**src/rtl/intc_pkg.sv**
```systemverilog
// Shared definitions for the vectored interrupt controller: FSM state codes,
// the replay NOP instruction and the vector-address helper.
package intc_pkg;

    typedef logic [1:0] state_t;

    localparam state_t ST_IDLE = 2'd0;
    localparam state_t ST_SVC  = 2'd1;
    localparam state_t ST_RET  = 2'd2;

    localparam logic [15:0] NOP_IR = 16'h0800;

    // Vector slot address; the caller truncates the result to its PC width.
    function automatic logic [31:0] vec_addr(input logic [31:0] base,
                                             input logic [4:0]  idx,
                                             input int          shift);
        return base + (32'(idx) << shift);
    endfunction

endpackage

```
**src/rtl/intc_if.sv**
```systemverilog
// Fetch-side redirect bus between the interrupt controller (master) and the
// pipeline front end (slave).
interface intc_if #(
    parameter int PC_W = 16
);
    logic [PC_W-1:0] cur_pc;
    logic [PC_W-1:0] cur_ir;
    logic            accept;
    logic            eret_n;
    logic            redirect;
    logic [PC_W-1:0] redirect_pc;
    logic            ret_ir_vld;
    logic [PC_W-1:0] ret_ir;

    modport master (
        input  cur_pc, cur_ir, accept, eret_n,
        output redirect, redirect_pc, ret_ir_vld, ret_ir
    );

    modport slave (
        output cur_pc, cur_ir, accept, eret_n,
        input  redirect, redirect_pc, ret_ir_vld, ret_ir
    );
endinterface

```
**src/rtl/intc_prio_enc.sv**
```systemverilog
// Combinational priority encoder: index of the lowest set request bit.
module intc_prio_enc #(
    parameter int NUM_SRC = 8,
    parameter int IDX_W   = (NUM_SRC > 1) ? $clog2(NUM_SRC) : 1
) (
    input  logic [NUM_SRC-1:0] req,
    output logic [IDX_W-1:0]   idx,
    output logic               valid
);
    always_comb begin
        idx   = '0;
        valid = |req;
        // Scan downward so the lowest set bit is the last one written.
        for (int i = NUM_SRC - 1; i >= 0; i--) begin
            if (req[i]) idx = IDX_W'(i);
        end
    end
endmodule

```
**src/rtl/intc_vectored.sv**
```systemverilog
// Vectored interrupt controller: falling-edge pending latches, mask, global
// enable, lowest-index arbitration, PC/IR save and replay on eret.
// Optional macro INTC_SYNC_EN adds a 2-flop synchroniser on irq_n.
module intc_vectored
    import intc_pkg::*;
#(
    parameter int              NUM_SRC   = 8,
    parameter int              PC_W      = 16,
    parameter logic [PC_W-1:0] VEC_BASE  = 16'h0000,
    parameter int              VEC_SHIFT = 2
) (
    input  logic               clk,
    input  logic               rst,
    input  logic [NUM_SRC-1:0] irq_n,
    input  logic               ie_set,
    input  logic               ie_clr,
    input  logic               mask_we,
    input  logic [NUM_SRC-1:0] mask_wdata,
    intc_if.master             fbus,
    output logic               in_service,
    output logic [((NUM_SRC > 1) ? $clog2(NUM_SRC) : 1)-1:0] cause,
    output logic [NUM_SRC-1:0] pending
);
    localparam int IDX_W = (NUM_SRC > 1) ? $clog2(NUM_SRC) : 1;

    logic [NUM_SRC-1:0] irq_s, irq_hist_q, irq_hist_d, edge_det;
    logic [NUM_SRC-1:0] pending_q, pending_d, mask_q, mask_d, clr_vec;
    logic               ie_q, ie_d;
    state_t             state_q, state_d;
    logic               redirect_q, redirect_d, ret_ir_vld_q, ret_ir_vld_d;
    logic [PC_W-1:0]    redirect_pc_q, redirect_pc_d, ret_ir_q, ret_ir_d;
    logic [PC_W-1:0]    epc_q, epc_d, eir_q, eir_d;
    logic [IDX_W-1:0]   cause_q, cause_d, enc_idx;
    logic               enc_vld;

`ifdef INTC_SYNC_EN
    logic [NUM_SRC-1:0] sync1_q, sync1_d, sync2_q, sync2_d;
    assign sync1_d = irq_n;
    assign sync2_d = sync1_q;
    always_ff @(posedge clk or negedge rst) begin
        if (!rst) begin
            sync1_q <= '1;
            sync2_q <= '1;
        end else begin
            sync1_q <= sync1_d;
            sync2_q <= sync2_d;
        end
    end
    assign irq_s = sync2_q;
`else
    assign irq_s = irq_n;
`endif

    assign irq_hist_d = irq_s;
    assign edge_det   = irq_hist_q & ~irq_s;

    intc_prio_enc #(.NUM_SRC(NUM_SRC), .IDX_W(IDX_W)) u_prio_enc (
        .req   (pending_q & mask_q),
        .idx   (enc_idx),
        .valid (enc_vld)
    );

    always_comb begin
        state_d       = state_q;
        clr_vec       = '0;
        redirect_d    = 1'b0;
        redirect_pc_d = redirect_pc_q;
        ret_ir_vld_d  = 1'b0;
        ret_ir_d      = PC_W'(NOP_IR);
        cause_d       = cause_q;
        epc_d         = epc_q;
        eir_d         = eir_q;
        ie_d          = ie_clr ? 1'b0 : (ie_set ? 1'b1 : ie_q);
        mask_d        = mask_we ? mask_wdata : mask_q;
        case (state_q)
            ST_IDLE: begin
                if (ie_q && enc_vld && fbus.accept) begin
                    redirect_d    = 1'b1;
                    redirect_pc_d = PC_W'(vec_addr(32'(VEC_BASE), 5'(enc_idx), VEC_SHIFT));
                    epc_d         = fbus.cur_pc;
                    eir_d         = fbus.cur_ir;
                    cause_d       = enc_idx;
                    clr_vec       = NUM_SRC'(1) << enc_idx;
                    state_d       = ST_SVC;
                end
            end
            ST_SVC: begin
                if (!fbus.eret_n) begin
                    redirect_d    = 1'b1;
                    redirect_pc_d = epc_q;
                    ret_ir_vld_d  = 1'b1;
                    ret_ir_d      = eir_q;
                    state_d       = ST_RET;
                end
            end
            // One-cycle guard so a return is never immediately re-interrupted.
            ST_RET:  state_d = ST_IDLE;
            default: state_d = ST_IDLE;
        endcase
        // A fresh edge on the source being taken keeps it pending.
        pending_d = (pending_q & ~clr_vec) | edge_det;
    end

    always_ff @(posedge clk or negedge rst) begin
        if (!rst) begin
            state_q       <= ST_IDLE;
            irq_hist_q    <= '1;
            pending_q     <= '0;
            mask_q        <= '1;
            ie_q          <= 1'b0;
            redirect_q    <= 1'b0;
            redirect_pc_q <= '0;
            ret_ir_vld_q  <= 1'b0;
            ret_ir_q      <= PC_W'(NOP_IR);
            cause_q       <= '0;
        end else begin
            state_q       <= state_d;
            irq_hist_q    <= irq_hist_d;
            pending_q     <= pending_d;
            mask_q        <= mask_d;
            ie_q          <= ie_d;
            redirect_q    <= redirect_d;
            redirect_pc_q <= redirect_pc_d;
            ret_ir_vld_q  <= ret_ir_vld_d;
            ret_ir_q      <= ret_ir_d;
            cause_q       <= cause_d;
        end
    end

    // Saved context is only read in SVC, after a take has loaded it.
    always_ff @(posedge clk) begin
        epc_q <= epc_d;
        eir_q <= eir_d;
    end

    assign fbus.redirect    = redirect_q;
    assign fbus.redirect_pc = redirect_pc_q;
    assign fbus.ret_ir_vld  = ret_ir_vld_q;
    assign fbus.ret_ir      = ret_ir_q;
    assign in_service       = (state_q == ST_SVC);
    assign cause            = cause_q;
    assign pending          = pending_q;
endmodule

```
**src/flat_wrapper.sv**
```systemverilog
// flat-port wrapper written by rule: the top's interface ports become plain ports
module intc_vectored_flat import intc_pkg::*;
#(
    parameter int              NUM_SRC   = 8,
    parameter int              PC_W      = 16,
    parameter logic [PC_W-1:0] VEC_BASE  = 16'h0000,
    parameter int              VEC_SHIFT = 2
)
  (clk, rst, irq_n, ie_set, ie_clr, mask_we, mask_wdata, in_service, cause, pending, fbus_cur_pc, fbus_cur_ir, fbus_accept, fbus_eret_n, fbus_redirect, fbus_redirect_pc, fbus_ret_ir_vld, fbus_ret_ir);
  intc_if #(.PC_W(PC_W)) fbus_i ();
  input  logic clk;
  input  logic rst;
  input  logic [NUM_SRC-1:0] irq_n;
  input  logic ie_set;
  input  logic ie_clr;
  input  logic mask_we;
  input  logic [NUM_SRC-1:0] mask_wdata;
  output logic in_service;
  output logic [((NUM_SRC > 1) ? $clog2(NUM_SRC) : 1)-1:0] cause;
  output logic [NUM_SRC-1:0] pending;
  input wire logic [$bits(fbus_i.cur_pc)-1:0] fbus_cur_pc;
  input wire logic [$bits(fbus_i.cur_ir)-1:0] fbus_cur_ir;
  input wire logic [$bits(fbus_i.accept)-1:0] fbus_accept;
  input wire logic [$bits(fbus_i.eret_n)-1:0] fbus_eret_n;
  output wire logic [$bits(fbus_i.redirect)-1:0] fbus_redirect;
  output wire logic [$bits(fbus_i.redirect_pc)-1:0] fbus_redirect_pc;
  output wire logic [$bits(fbus_i.ret_ir_vld)-1:0] fbus_ret_ir_vld;
  output wire logic [$bits(fbus_i.ret_ir)-1:0] fbus_ret_ir;
  assign fbus_i.cur_pc = fbus_cur_pc;
  assign fbus_i.cur_ir = fbus_cur_ir;
  assign fbus_i.accept = fbus_accept;
  assign fbus_i.eret_n = fbus_eret_n;
  assign fbus_redirect = fbus_i.redirect;
  assign fbus_redirect_pc = fbus_i.redirect_pc;
  assign fbus_ret_ir_vld = fbus_i.ret_ir_vld;
  assign fbus_ret_ir = fbus_i.ret_ir;
  intc_vectored #(.NUM_SRC(NUM_SRC), .PC_W(PC_W), .VEC_BASE(VEC_BASE), .VEC_SHIFT(VEC_SHIFT)) u_core (.clk(clk), .rst(rst), .irq_n(irq_n), .ie_set(ie_set), .ie_clr(ie_clr), .mask_we(mask_we), .mask_wdata(mask_wdata), .fbus(fbus_i), .in_service(in_service), .cause(cause), .pending(pending));
endmodule
```
**config.mk**
```make
export PLATFORM = ihp-sg13g2
export DESIGN_NAME = intc_vectored_flat
export DESIGN_NICKNAME = d
export VERILOG_FILES = /design/src/rtl/intc_pkg.sv /design/src/rtl/intc_if.sv /design/src/rtl/intc_prio_enc.sv /design/src/rtl/intc_vectored.sv /design/src/flat_wrapper.sv
export SDC_FILE = /design/constraint.sdc
export NUM_CORES = 1
export LEC_CHECK = 0
export ABC_AREA = 1
export BUFFER_PORTS_ARGS = -buffer_cell sg13g2_buf_1
export CORE_MARGIN = 35
export CORE_UTILIZATION = 25
export CTS_BUF_LIST = sg13g2_buf_4
export CTS_CLUSTER_DIAMETER = 100
export DETAILED_ROUTE_END_ITERATION = 6
export GPL_TIMING_DRIVEN = 0
export HOLD_SLACK_MARGIN = 0.1
export SLEW_MARGIN = 20
export SYNTH_ARGS = -nofsm -noshare
export SYNTH_HDL_FRONTEND = slang
export SYNTH_SLANG_ARGS = --single-unit
```
**constraint.sdc**
```tcl
create_clock -name clk -period 1.28 [get_ports clk]
set_input_delay 0.192 -clock clk [delete_from_list [all_inputs] [get_ports clk]]
set_output_delay 0.192 -clock clk [all_outputs]
set_load 0.01 [all_outputs]
```
==> results of run 1 <==
synth_stat cells:
cell type	number
mux2_1	29
inv_1	29
nor2_2	2
nand2_2	3
a22oi_1	1
o21ai_1	15
a21oi_1	17
a21o_1	3
and2_1	1
nand2_1	30
nand4_1	4
nand2b_2	1
dfrbpq_1	96
nor3_1	1
buf_2	8
buf_1	3
tiehi	1
nor2b_1	16
nand2b_1	15
inv_2	2
nor2_1	24
nand3_1	19
sequential cells by signal, summed over array words and instances, names as in the netlist:
signal	flops
u_core.eir_q	16
u_core.epc_q	16
u_core.fbus.redirect_pc	16
u_core.fbus.ret_ir	16
u_core.irq_hist_q	8
u_core.mask_q	8
u_core.pending	8
u_core.cause	3
u_core.state_q	2
u_core.fbus.redirect	1
u_core.fbus.ret_ir_vld	1
u_core.ie_q	1
where the power goes:
part           total, W  internal (W)  switching [W]
sequential      0.00486       0.00469       0.000166
combinational   0.00105      0.000580       0.000471
clock           0.00113      0.000485       0.000640
total           0.00703       0.00575        0.00128
worst max path at each step:
| stage | startpoint | to | slack [ns] | cells past startpoint |
|---|---|---|---|---|
| after global routing | u_core.mask_q[3] | u_core.fbus.redirect_pc[13] | -0.03 | 10 |
| final | u_core.mask_q[3] | u_core.fbus.redirect_pc[2] | 0.08 | 10 |
| after global placement | rst | u_core.mask_q[5] | -0.77 | 1 |
| after CTS | u_core.mask_q[0] | u_core.state_q[0] | 0.004 | 9 |
| after detailed placement | u_core.state_q[0] | u_core.fbus.redirect_pc[13] | -0.29 | 11 |
| after floorplan | u_core.mask_q[0] | u_core.epc_q[2] | 0.27 | 7 |
layout by cell type (no fill, tap or decap):
| master | synthesis | final |
|---|---|---|
| buf_2 | 8 | 5 |
| buf_8 | 0 | 7 |
| a21oi_2 | 0 | 1 |
| nand2_2 | 3 | 5 |
| nand4_1 | 4 | 4 |
| and2_2 | 0 | 1 |
| nand2b_2 | 1 | 2 |
| a22oi_1 | 1 | 1 |
| o21ai_1 | 15 | 15 |
| a21oi_1 | 17 | 16 |
| buf_4 | 0 | 21 |
| nor2b_1 | 16 | 16 |
| nor3_2 | 0 | 1 |
| nor2_2 | 2 | 4 |
| inv_1 | 29 | 29 |
| inv_4 | 0 | 1 |
| nand3_1 | 19 | 19 |
| dlygate4sd3_1 | 0 | 51 |
| a21o_1 | 3 | 3 |
| tiehi | 1 | 32 |
| dfrbpq_1 | 96 | 87 |
| inv_2 | 2 | 1 |
| nand2b_1 | 15 | 14 |
| buf_1 | 3 | 125 |
| nand2_1 | 30 | 28 |
| mux2_1 | 29 | 29 |
| dfrbpq_2 | 0 | 9 |
| nor2_1 | 24 | 22 |
| buf_16 | 0 | 3 |
per-stage QoR:
step,std cells,power (W)
after floorplan,351,0.00536
after global placement,451,0.00571
after detailed placement,474,0.00577
after CTS,546,0.00703
after global routing,552,0.00735
final,552,0.00703
critical path, stage by stage (launching register included):
cell and delay (ns):
dfrbpq_2 0.20, nand2b_1 0.09, nand2_2 0.07, nor2_2 0.08, nand3_1 0.09, nand2_2 0.10, nand2_2 0.14, buf_8 0.12
buf_2 0.08, nor2_2 0.05, a21oi_1 0.04
per-layer routing:
| metal | track usage [%] | vias to the layer above | wire length, um |
|---|---|---|---|
| Metal5 | 0 | - | 0 |
| Metal4 | 0 | 0 | 122 |
| Metal3 | 6.77 | 21 | 7630 |
| Metal2 | 10.6 | 1231 | 9570 |
| Metal1 | - | 1550 | - |
final cells by class:
type,count,area (um2)
tie,32,232
multi-input combinational,181,1880
fill,1637,16700
inverter,31,176
buffer,10,140
clock buffer,17,247
sequential,96,4720
timing repair buffer,185,2000
repair_timing:
item | in CTS | in global routing
gates resized for setup | 18 | 33
hold buffers | 51 | 0
pin swaps | 2 | 9
setup buffers | 4 | 8
setup endpoints to repair | 53 | 50
endpoints found under the hold margin | 60 | 0
logic make-up (layout without fill, tap and decap cells):
| kind of cell | count (synthesis) | count (layout) | synth area share (%) |
|---|---|---|---|
| mux | 29 | 29 | 7.72 |
| flops | 96 | 96 | 69.0 |
| simple gates | 116 | 116 | 14.3 |
| buf+inv | 42 | 243 | 3.91 |
| other cells | 1 | 32 | 0.106 |
| compound gates | 36 | 36 | 4.98 |
==> metrics.csv, run 1 <==
metric;value;unit
status;complete, but fails checks;
violations;fanout limit;
fin_worst_skew;0.00890;ns
cts-root-buf;buf_4;
h-tree-depth;4;
drv_cap;0;
reg2reg_to;u_core.fbus.redirect_pc[2];
dp_hpwl;13.9;mm
synth_top_area_share;69.0;%
ff2ff_setup_slack;0.08;ns
clk_pin_slew;0.05;ns
clock_tree.buffer_depth;2;
slew_violations;0;
fp.coreArea;0.0261;mm2
clk_latency;0.31;ns
worst_slack;0.0830;ns
gp_congestion;0.521;
grt_pass1_wl;24.9;mm
final_util;35.9;%
ys_seq_elements;96;
taps;0;
min_period;1.20;ns
worstPathArrival;1.38;ns
overflow;0;
fin_setup_tns;0;ns
fin_area;0.00939;mm2
min_path_cells;3;
end_kind;flip-flop;
first_pass_iters;4;
avgViaCountPerCell;5.08;
netlist_instances;320;
io_pins;101;
worst_hold_path.endpoint;u_core.mask_q[3];
crit_fanout;5;
drc;0;
layout-drive-gt1-share;11.1;%
cp-start-kind;flip-flop;
grt_max_degree;17;
cts_tree;done;
gr-usage-all-layers;4.24;%
num_rows;42;
timing.hold.ws;0.144;ns
diodes;0;
fin_crit_sh;93.5;%
die_y;235;um
yosysWarnings;1;
cts_buffers;17;
hp-start;mask_we;
die-area;0.0553;mm2
drtAntennaViolNets;0;
start_util;26.1;%
critPathRequiredTime;1.46;ns
hold_viol;0;
drtIter0Drc;116;
powerDensity;749;mW/mm2
slew_headroom;89.3;%
syn_area;0.00682;mm2
dpl_cell_area;0.00794;mm2
finalNetCount;609;
timing.rr.start;u_core.mask_q[3];
critPathKind;reg2reg;
rsz0062_at_grt;true;
clock-sinks;96;
place_ws;-0.294;ns
grt_pass1_vias;3126;
reg2reg_depth;10;
wire_per_inst;31.4;um
portBuffers;100;
synthDistinctLibCells;22;
num_vias;2802;
finalSetupViolCount;0;
yosysSeqAreaShare;69.0;%
leakagePower;1110;nW
yosys-top-cells-area;dfrbpq_1 (69%), mux2_1 (7.7%), nand2_1 (3.2%);
drv_fanout;1;
max_freq;835;MHz
ir_worst_vdd;5.93;mV
dieWidth;235;um
drt-total-wl;17.3;mm
tightest_slew;0.268;ns
hp-class;in2reg;
antenna_found_initial;0;
area_growth;37.8;%
avgSynthCellArea;21.3;um2
synth_top_area_cell;dfrbpq_1;
(Power assumes the default switching activity.)
==> run 2, diff against run 1 <==
--- a/config.mk
+++ b/config.mk
@@ -7,7 +7,7 @@
 export LEC_CHECK = 0
 export ABC_AREA = 1
 export BUFFER_PORTS_ARGS = -buffer_cell sg13g2_buf_1
-export CORE_MARGIN = 35
+export CORE_MARGIN = 24
 export CORE_UTILIZATION = 25
 export CTS_BUF_LIST = sg13g2_buf_4
 export CTS_CLUSTER_DIAMETER = 100
==> metrics.csv, run 2 (synthesis results as in run 1) <==
metric;value;unit;change
status;complete, but fails checks;;unchanged
violations;fanout limit;;unchanged
crit_fanout;8;;was 5
fp.coreArea;0.0268;mm2;was 0.0261 mm2
cp_num_buf_inv;6;;was 2
drtIter0Drc;86;;was 116
leakagePower;1150;nW;was 1110 nW
taps;0;;unchanged
hp-class;in2reg;;unchanged
h-tree-depth;4;;unchanged
io_pins;101;;unchanged
drv_cap;0;;unchanged
layout_common_cells;buf_1 (130), dfrbpq_1 (96), dlygate4sd3_1 (51), tiehi (32);;was buf_1 (125), dfrbpq_1 (87), dlygate4sd3_1 (51), tiehi (32)
worst_slack;0.0642;ns;was 0.0830 ns
powerDensity;751;mW/mm2;was 749 mW/mm2
fin_area;0.00930;mm2;was 0.00939 mm2
dieWidth;213;um;was 235 um
final_util;34.7;%;was 35.9%
gr-usage-all-layers;4.90;%;was 4.24%
wire_per_inst;28.7;um;was 31.4 um
diodes;0;;unchanged
fin_crit_sh;95.0;%;was 93.5%
clock-sinks;96;;unchanged
cts_tree;done;;unchanged
layout-drive-gt1-share;9.37;%;was 11.1%
path_common_cell;buf_4;;was nand2_2
cp-start-kind;flip-flop;;unchanged
place_ws;-0.313;ns;was -0.294 ns
critPathRequiredTime;1.46;ns;about the same
start_util;25.4;%;was 26.1%
tightest_slew;0.254;ns;was 0.268 ns
fin_worst_skew;0.0107;ns;was 0.00890 ns
clk_latency;0.31;ns;about the same
critPathKind;reg2reg;;unchanged
drc;0;;unchanged
antenna_found_initial;0;;unchanged
cts-root-buf;buf_4;;unchanged
fillCellCount;1735;;was 1637
crit_path_cell_trace;nor2b_2 -> buf_4 -> inv_4 -> nor2_2 -> inv_2 -> buf_8 -> nand2_2 -> buf_2 -> buf_4 -> nand3_1 -> o21ai_1;;was nand2b_1 -> nand2_2 -> nor2_2 -> nand3_1 -> nand2_2 -> nand2_2 -> buf_8 -> buf_2 -> nor2_2 -> a21oi_1
die_y;213;um;was 235 um
finalNetCount;612;;was 609
drv_fanout;1;;unchanged
grt_max_degree;17;;unchanged
num_vias;2787;;was 2802
drtAntennaViolNets;0;;unchanged
slew_violations;0;;unchanged
rsz0062_at_grt;true;;unchanged
grt_pass1_vias;3129;;was 3126
clock_tree.buffer_depth;2;;unchanged
grt_pass1_wl;23.7;mm;was 24.9 mm
crit_path_max_incr_delay;0.20;ns;about the same
hold_viol;0;;unchanged
portBuffers;100;;unchanged
timing.hold.ws;0.152;ns;was 0.144 ns
overflow;0;;unchanged
ir_worst_vdd;15.5;mV;was 5.93 mV
finalSetupViolCount;0;;unchanged
dpl_cell_area;0.00794;mm2;unchanged
fin_setup_tns;0;ns;unchanged
first_pass_iters;4;;unchanged
area_growth;36.4;%;was 37.8%
slew_headroom;89.9;%;was 89.3%
cts_buffers;17;;unchanged
end_kind;flip-flop;;unchanged
crit_family;buffers and inverters;;was simple AND/OR/NAND/NOR gates
gp_congestion;0.522;;was 0.521
final_common_cell;buf_1;;unchanged
worstPathArrival;1.39;ns;was 1.38 ns
clk_pin_slew;0.05;ns;about the same
dp_hpwl;12.5;mm;was 13.9 mm
num_rows;43;;was 42
max_freq;823;MHz;was 835 MHz
avgViaCountPerCell;5.02;;was 5.08
min_period;1.22;ns;was 1.20 ns
die-area;0.0454;mm2;was 0.0553 mm2
drt-total-wl;15.9;mm;was 17.3 mm
critPathSlowestCell;dfrbpq_1;;was dfrbpq_2
## run 2: path summary, 6_finish.rpt
kind / start / to / slack, ns / depth (start not counted)
worst max register to register: u_core.state_q[0] / u_core.fbus.redirect_pc[14] / 0.06 / 11
max in group asynchronous: rst / u_core.fbus.ret_ir[14] / 0.24 / 5
worst min-delay path: mask_we / u_core.mask_q[4] / 0.15 / 3
worst max-delay path: u_core.state_q[0] / u_core.fbus.redirect_pc[14] / 0.06 / 11
min in group asynchronous: rst / u_core.mask_q[4] / 0.37 / 3
worst min register to register: u_core.eir_q[11] / u_core.fbus.ret_ir[11] / 0.27 / 1
## run 2: what timing repair did
item | 4_1_cts | 5_1_grt
setup buffers | 6 | 9
cloned | 0 | 0
endpoints found under the hold margin | 60 | 0
gates resized for setup | 17 | 19
setup endpoints to repair | 52 | 52
hold buffers | 51 | 0
pin swaps | 1 | 7
## run 2: metrics by stage
| stage | instances | power, W |
|---|---|---|
| 5_1_grt | 555 | 0.00729 |
| 3_3_place_gp | 451 | 0.00569 |
| 2_1_floorplan | 351 | 0.00536 |
| 3_5_place_dp | 474 | 0.00575 |
| 6_report | 555 | 0.00698 |
| 4_1_cts | 548 | 0.00701 |
## run 2: metal layers
metal | routed length, um | track usage [%] | part of all wire (%)
Metal2 | 8760 | 12.3 | 55
Metal3 | 7050 | 7.78 | 44
Metal4 | 128 | 0 | 0.80
Metal5 | 0 | 0 | 0
## run 2: layout make-up
class / instances / area (um2) / share of cell area, %
Timing Repair Buffer: 187 / 1920 / 20.6
Multi-Input combinational cell: 181 / 1890 / 20.3
Sequential cell: 96 / 4700 / 50.6
Inverter: 31 / 176 / 1.89
Clock buffer: 17 / 247 / 2.65
Tie cell: 32 / 232 / 2.50
Buffer: 11 / 134 / 1.44
## run 2: where the power goes
part           total, W  internal (W)  switching, W
combinational   0.00100      0.000547      0.000455
sequential      0.00484       0.00468      0.000158
clock           0.00114      0.000485      0.000655
total           0.00698       0.00571       0.00127
## run 2: tightest hold or removal path, stage by stage
cell and delay [ns]:
buf_1 0.12, nor2_1 0.08, a21oi_1 0.04
==> run 3, diff against run 2 <==
--- a/config.mk
+++ b/config.mk
@@ -8,12 +8,14 @@
 export ABC_AREA = 1
 export BUFFER_PORTS_ARGS = -buffer_cell sg13g2_buf_1
 export CORE_MARGIN = 24
-export CORE_UTILIZATION = 25
+export CORE_UTILIZATION = 54
 export CTS_BUF_LIST = sg13g2_buf_4
 export CTS_CLUSTER_DIAMETER = 100
 export DETAILED_ROUTE_END_ITERATION = 6
 export GPL_TIMING_DRIVEN = 0
 export HOLD_SLACK_MARGIN = 0.1
+export PLACE_DENSITY = 0.83
+export SKIP_CTS_REPAIR_TIMING = 1
 export SLEW_MARGIN = 20
 export SYNTH_ARGS = -nofsm -noshare
 export SYNTH_HDL_FRONTEND = slang
==> metrics.csv, run 3 (synthesis results as in run 1) <==
metric;value;unit;change
status;complete, but fails checks;;unchanged
violations;fanout limit;;unchanged
diodes;0;;unchanged
path_common_cell;buf_1;;was buf_4
h-tree-depth;4;;unchanged
drtAntennaViolNets;0;;unchanged
crit_family;buffers and inverters;;unchanged
min_path_cells;3;;unchanged
drv_fanout;1;;unchanged
timing.rr.start;u_core.mask_q[0];;was u_core.state_q[0]
finalSetupViolCount;0;;unchanged
tightest_slew;0.250;ns;was 0.254 ns
crit_path_cell_trace;nand2b_2 -> buf_1 -> buf_1 -> buf_1 -> buf_1 -> buf_1 -> buf_1 -> buf_1 -> nand4_1 -> nand2_1 -> nand2_1;;was nor2b_2 -> buf_4 -> inv_4 -> nor2_2 -> inv_2 -> buf_8 -> nand2_2 -> buf_2 -> buf_4 -> nand3_1 -> o21ai_1
worst_hold_path.endpoint;u_core.mask_q[2];;was u_core.mask_q[4]
dieWidth;160;um;was 213 um
ir_worst_vdd;17.0;mV;was 15.5 mV
cp_num_buf_inv;7;;was 6
critPathKind;reg2reg;;unchanged
reg2reg_to;u_core.pending[1];;was u_core.fbus.redirect_pc[14]
fillCellCount;494;;was 1735
switching_share;17.6;%;was 18.2%
grt_max_degree;17;;unchanged
cts-root-buf;buf_4;;unchanged
gp_congestion;0.544;;was 0.522
antenna_found_initial;0;;unchanged
drc;0;;unchanged
die-area;0.0257;mm2;was 0.0454 mm2
gr-usage-all-layers;6.97;%;was 4.90%
cts_tree;done;;unchanged
portBuffers;100;;unchanged
final_util;74.8;%;was 34.7%
crit_path_max_incr_delay;0.20;ns;about the same
layout_common_cells;buf_1 (124), dfrbpq_1 (96), dlygate4sd3_1 (51), tiehi (32);;was buf_1 (130), dfrbpq_1 (96), dlygate4sd3_1 (51), tiehi (32)
hp-class;in2reg;;unchanged
layout-drive-gt1-share;9.24;%;was 9.37%
drtIter0Drc;176;;was 86
clk_pin_slew;0.05;ns;about the same
max_freq;804;MHz;was 823 MHz
clock_tree.buffer_depth;2;;unchanged
io_pins;101;;unchanged
wire_per_inst;25.9;um;was 28.7 um
powerDensity;751;mW/mm2;about the same
final_common_cell;buf_1;;unchanged
dp_hpwl;10.5;mm;was 12.5 mm
overflow;0;;unchanged
drt-total-wl;14.3;mm;was 15.9 mm
fin_crit_sh;97.2;%;was 95.0%
pwr-share-comb;14.2;%;was 14.3%
cp-start-kind;flip-flop;;unchanged
fp.coreArea;0.0123;mm2;was 0.0268 mm2
die_y;160;um;was 213 um
drv_cap;0;;unchanged
worstPathArrival;1.42;ns;was 1.39 ns
power_frac_seq;70.1;%;was 69.3%
grt_pass1_vias;2813;;was 3129
ff2ff_setup_slack;0.04;ns;was 0.06 ns
intPower;0.00570;W;was 0.00571 W
reg2reg_depth;11;;unchanged
cts_buffers;17;;unchanged
leakagePower;266;nW;was 1150 nW
pwr-share-clk;15.7;%;was 16.3%
clock-sinks;96;;unchanged
slew_headroom;90.0;%;was 89.9%
area_growth;35.2;%;was 36.4%
grt_pass1_wl;19.7;mm;was 23.7 mm
num_vias;2965;;was 2787
taps;0;;unchanged
critPathSlowestCell;dfrbpq_1;;unchanged
min_period;1.24;ns;was 1.22 ns
end_kind;flip-flop;;unchanged
avgViaCountPerCell;5.37;;was 5.02
hold_viol;0;;unchanged
p_sw;0.00122;W;was 0.00127 W
start_util;55.4;%;was 25.4%
crit_fanout;5;;was 8
hp-start;mask_we;;unchanged
critPathRequiredTime;1.45;ns;was 1.46 ns
power.total;0.00692;W;was 0.00698 W
num_rows;29;;was 43
clk_latency;0.29;ns;was 0.31 ns
first_pass_iters;4;;unchanged
finalNetCount;609;;was 612
fin_worst_skew;0.00936;ns;was 0.0107 ns
slew_violations;0;;unchanged
==> run 3: worst max path at each step <==
stage | from | cells after the start | to | slack [ns]
final | u_core.mask_q[0] | 11 | u_core.pending[1] | 0.04
after floorplan | u_core.mask_q[0] | 7 | u_core.epc_q[2] | 0.27
after CTS | u_core.mask_q[0] | 8 | u_core.epc_q[1] | -0.11
after detailed placement | u_core.mask_q[0] | 8 | u_core.epc_q[1] | -0.10
after global placement | rst | 1 | u_core.fbus.redirect_pc[9] | -0.68
after global routing | u_core.mask_q[0] | 11 | u_core.pending[5] | -0.06
==> run 3: final cells by class <==
cell class	instances	area, um2	area share [%]
Sequential cell	96	4700	51.0
Clock buffer	17	247	2.68
Buffer	11	111	1.20
Multi-Input combinational cell	181	1870	20.3
Tie cell	32	232	2.52
Inverter	31	172	1.87
Timing Repair Buffer	184	1880	20.4
==> run 3: metal layers <==
metal   vias up  global-route usage (%)  wire (um)
Metal1     1546                       -          -
Metal2     1359                    17.9       8090
Metal3       60                    10.8       5960
Metal4        0                       0        271
Metal5        -                       0          0
==> run 3: power groups by stage <==
stage	logic, W	clock network, W	registers (W)
after floorplan	0.000468	0	0.00489
after detailed placement	0.000823	0	0.00489
after global placement	0.000773	0	0.00488
final	0.000982	0.00109	0.00485
after CTS	0.000827	0.00111	0.00484
after global routing	0.00108	0.00122	0.00489
==> run 3: tightest hold or removal path: stages <==
cell	delay, ns
buf_1	0.12
nor2_1	0.07
a21oi_1	0.04
==> run 3: stage by stage <==
stage	cell area [um2]	setup WS (ns)	std cells	hold WS [ns]	setup TNS [ns]
2_1_floorplan	7040	0.266	351	0.232	0
3_3_place_gp	7770	-0.679	451	0.249	-42.29
3_5_place_dp	7920	-0.102	472	0.261	-3.11
4_1_cts	8170	-0.113	489	0.00453	-2.46
5_1_grt	9220	-0.0599	552	0.148	-0.249
6_report	9220	0.0356	552	0.163	0
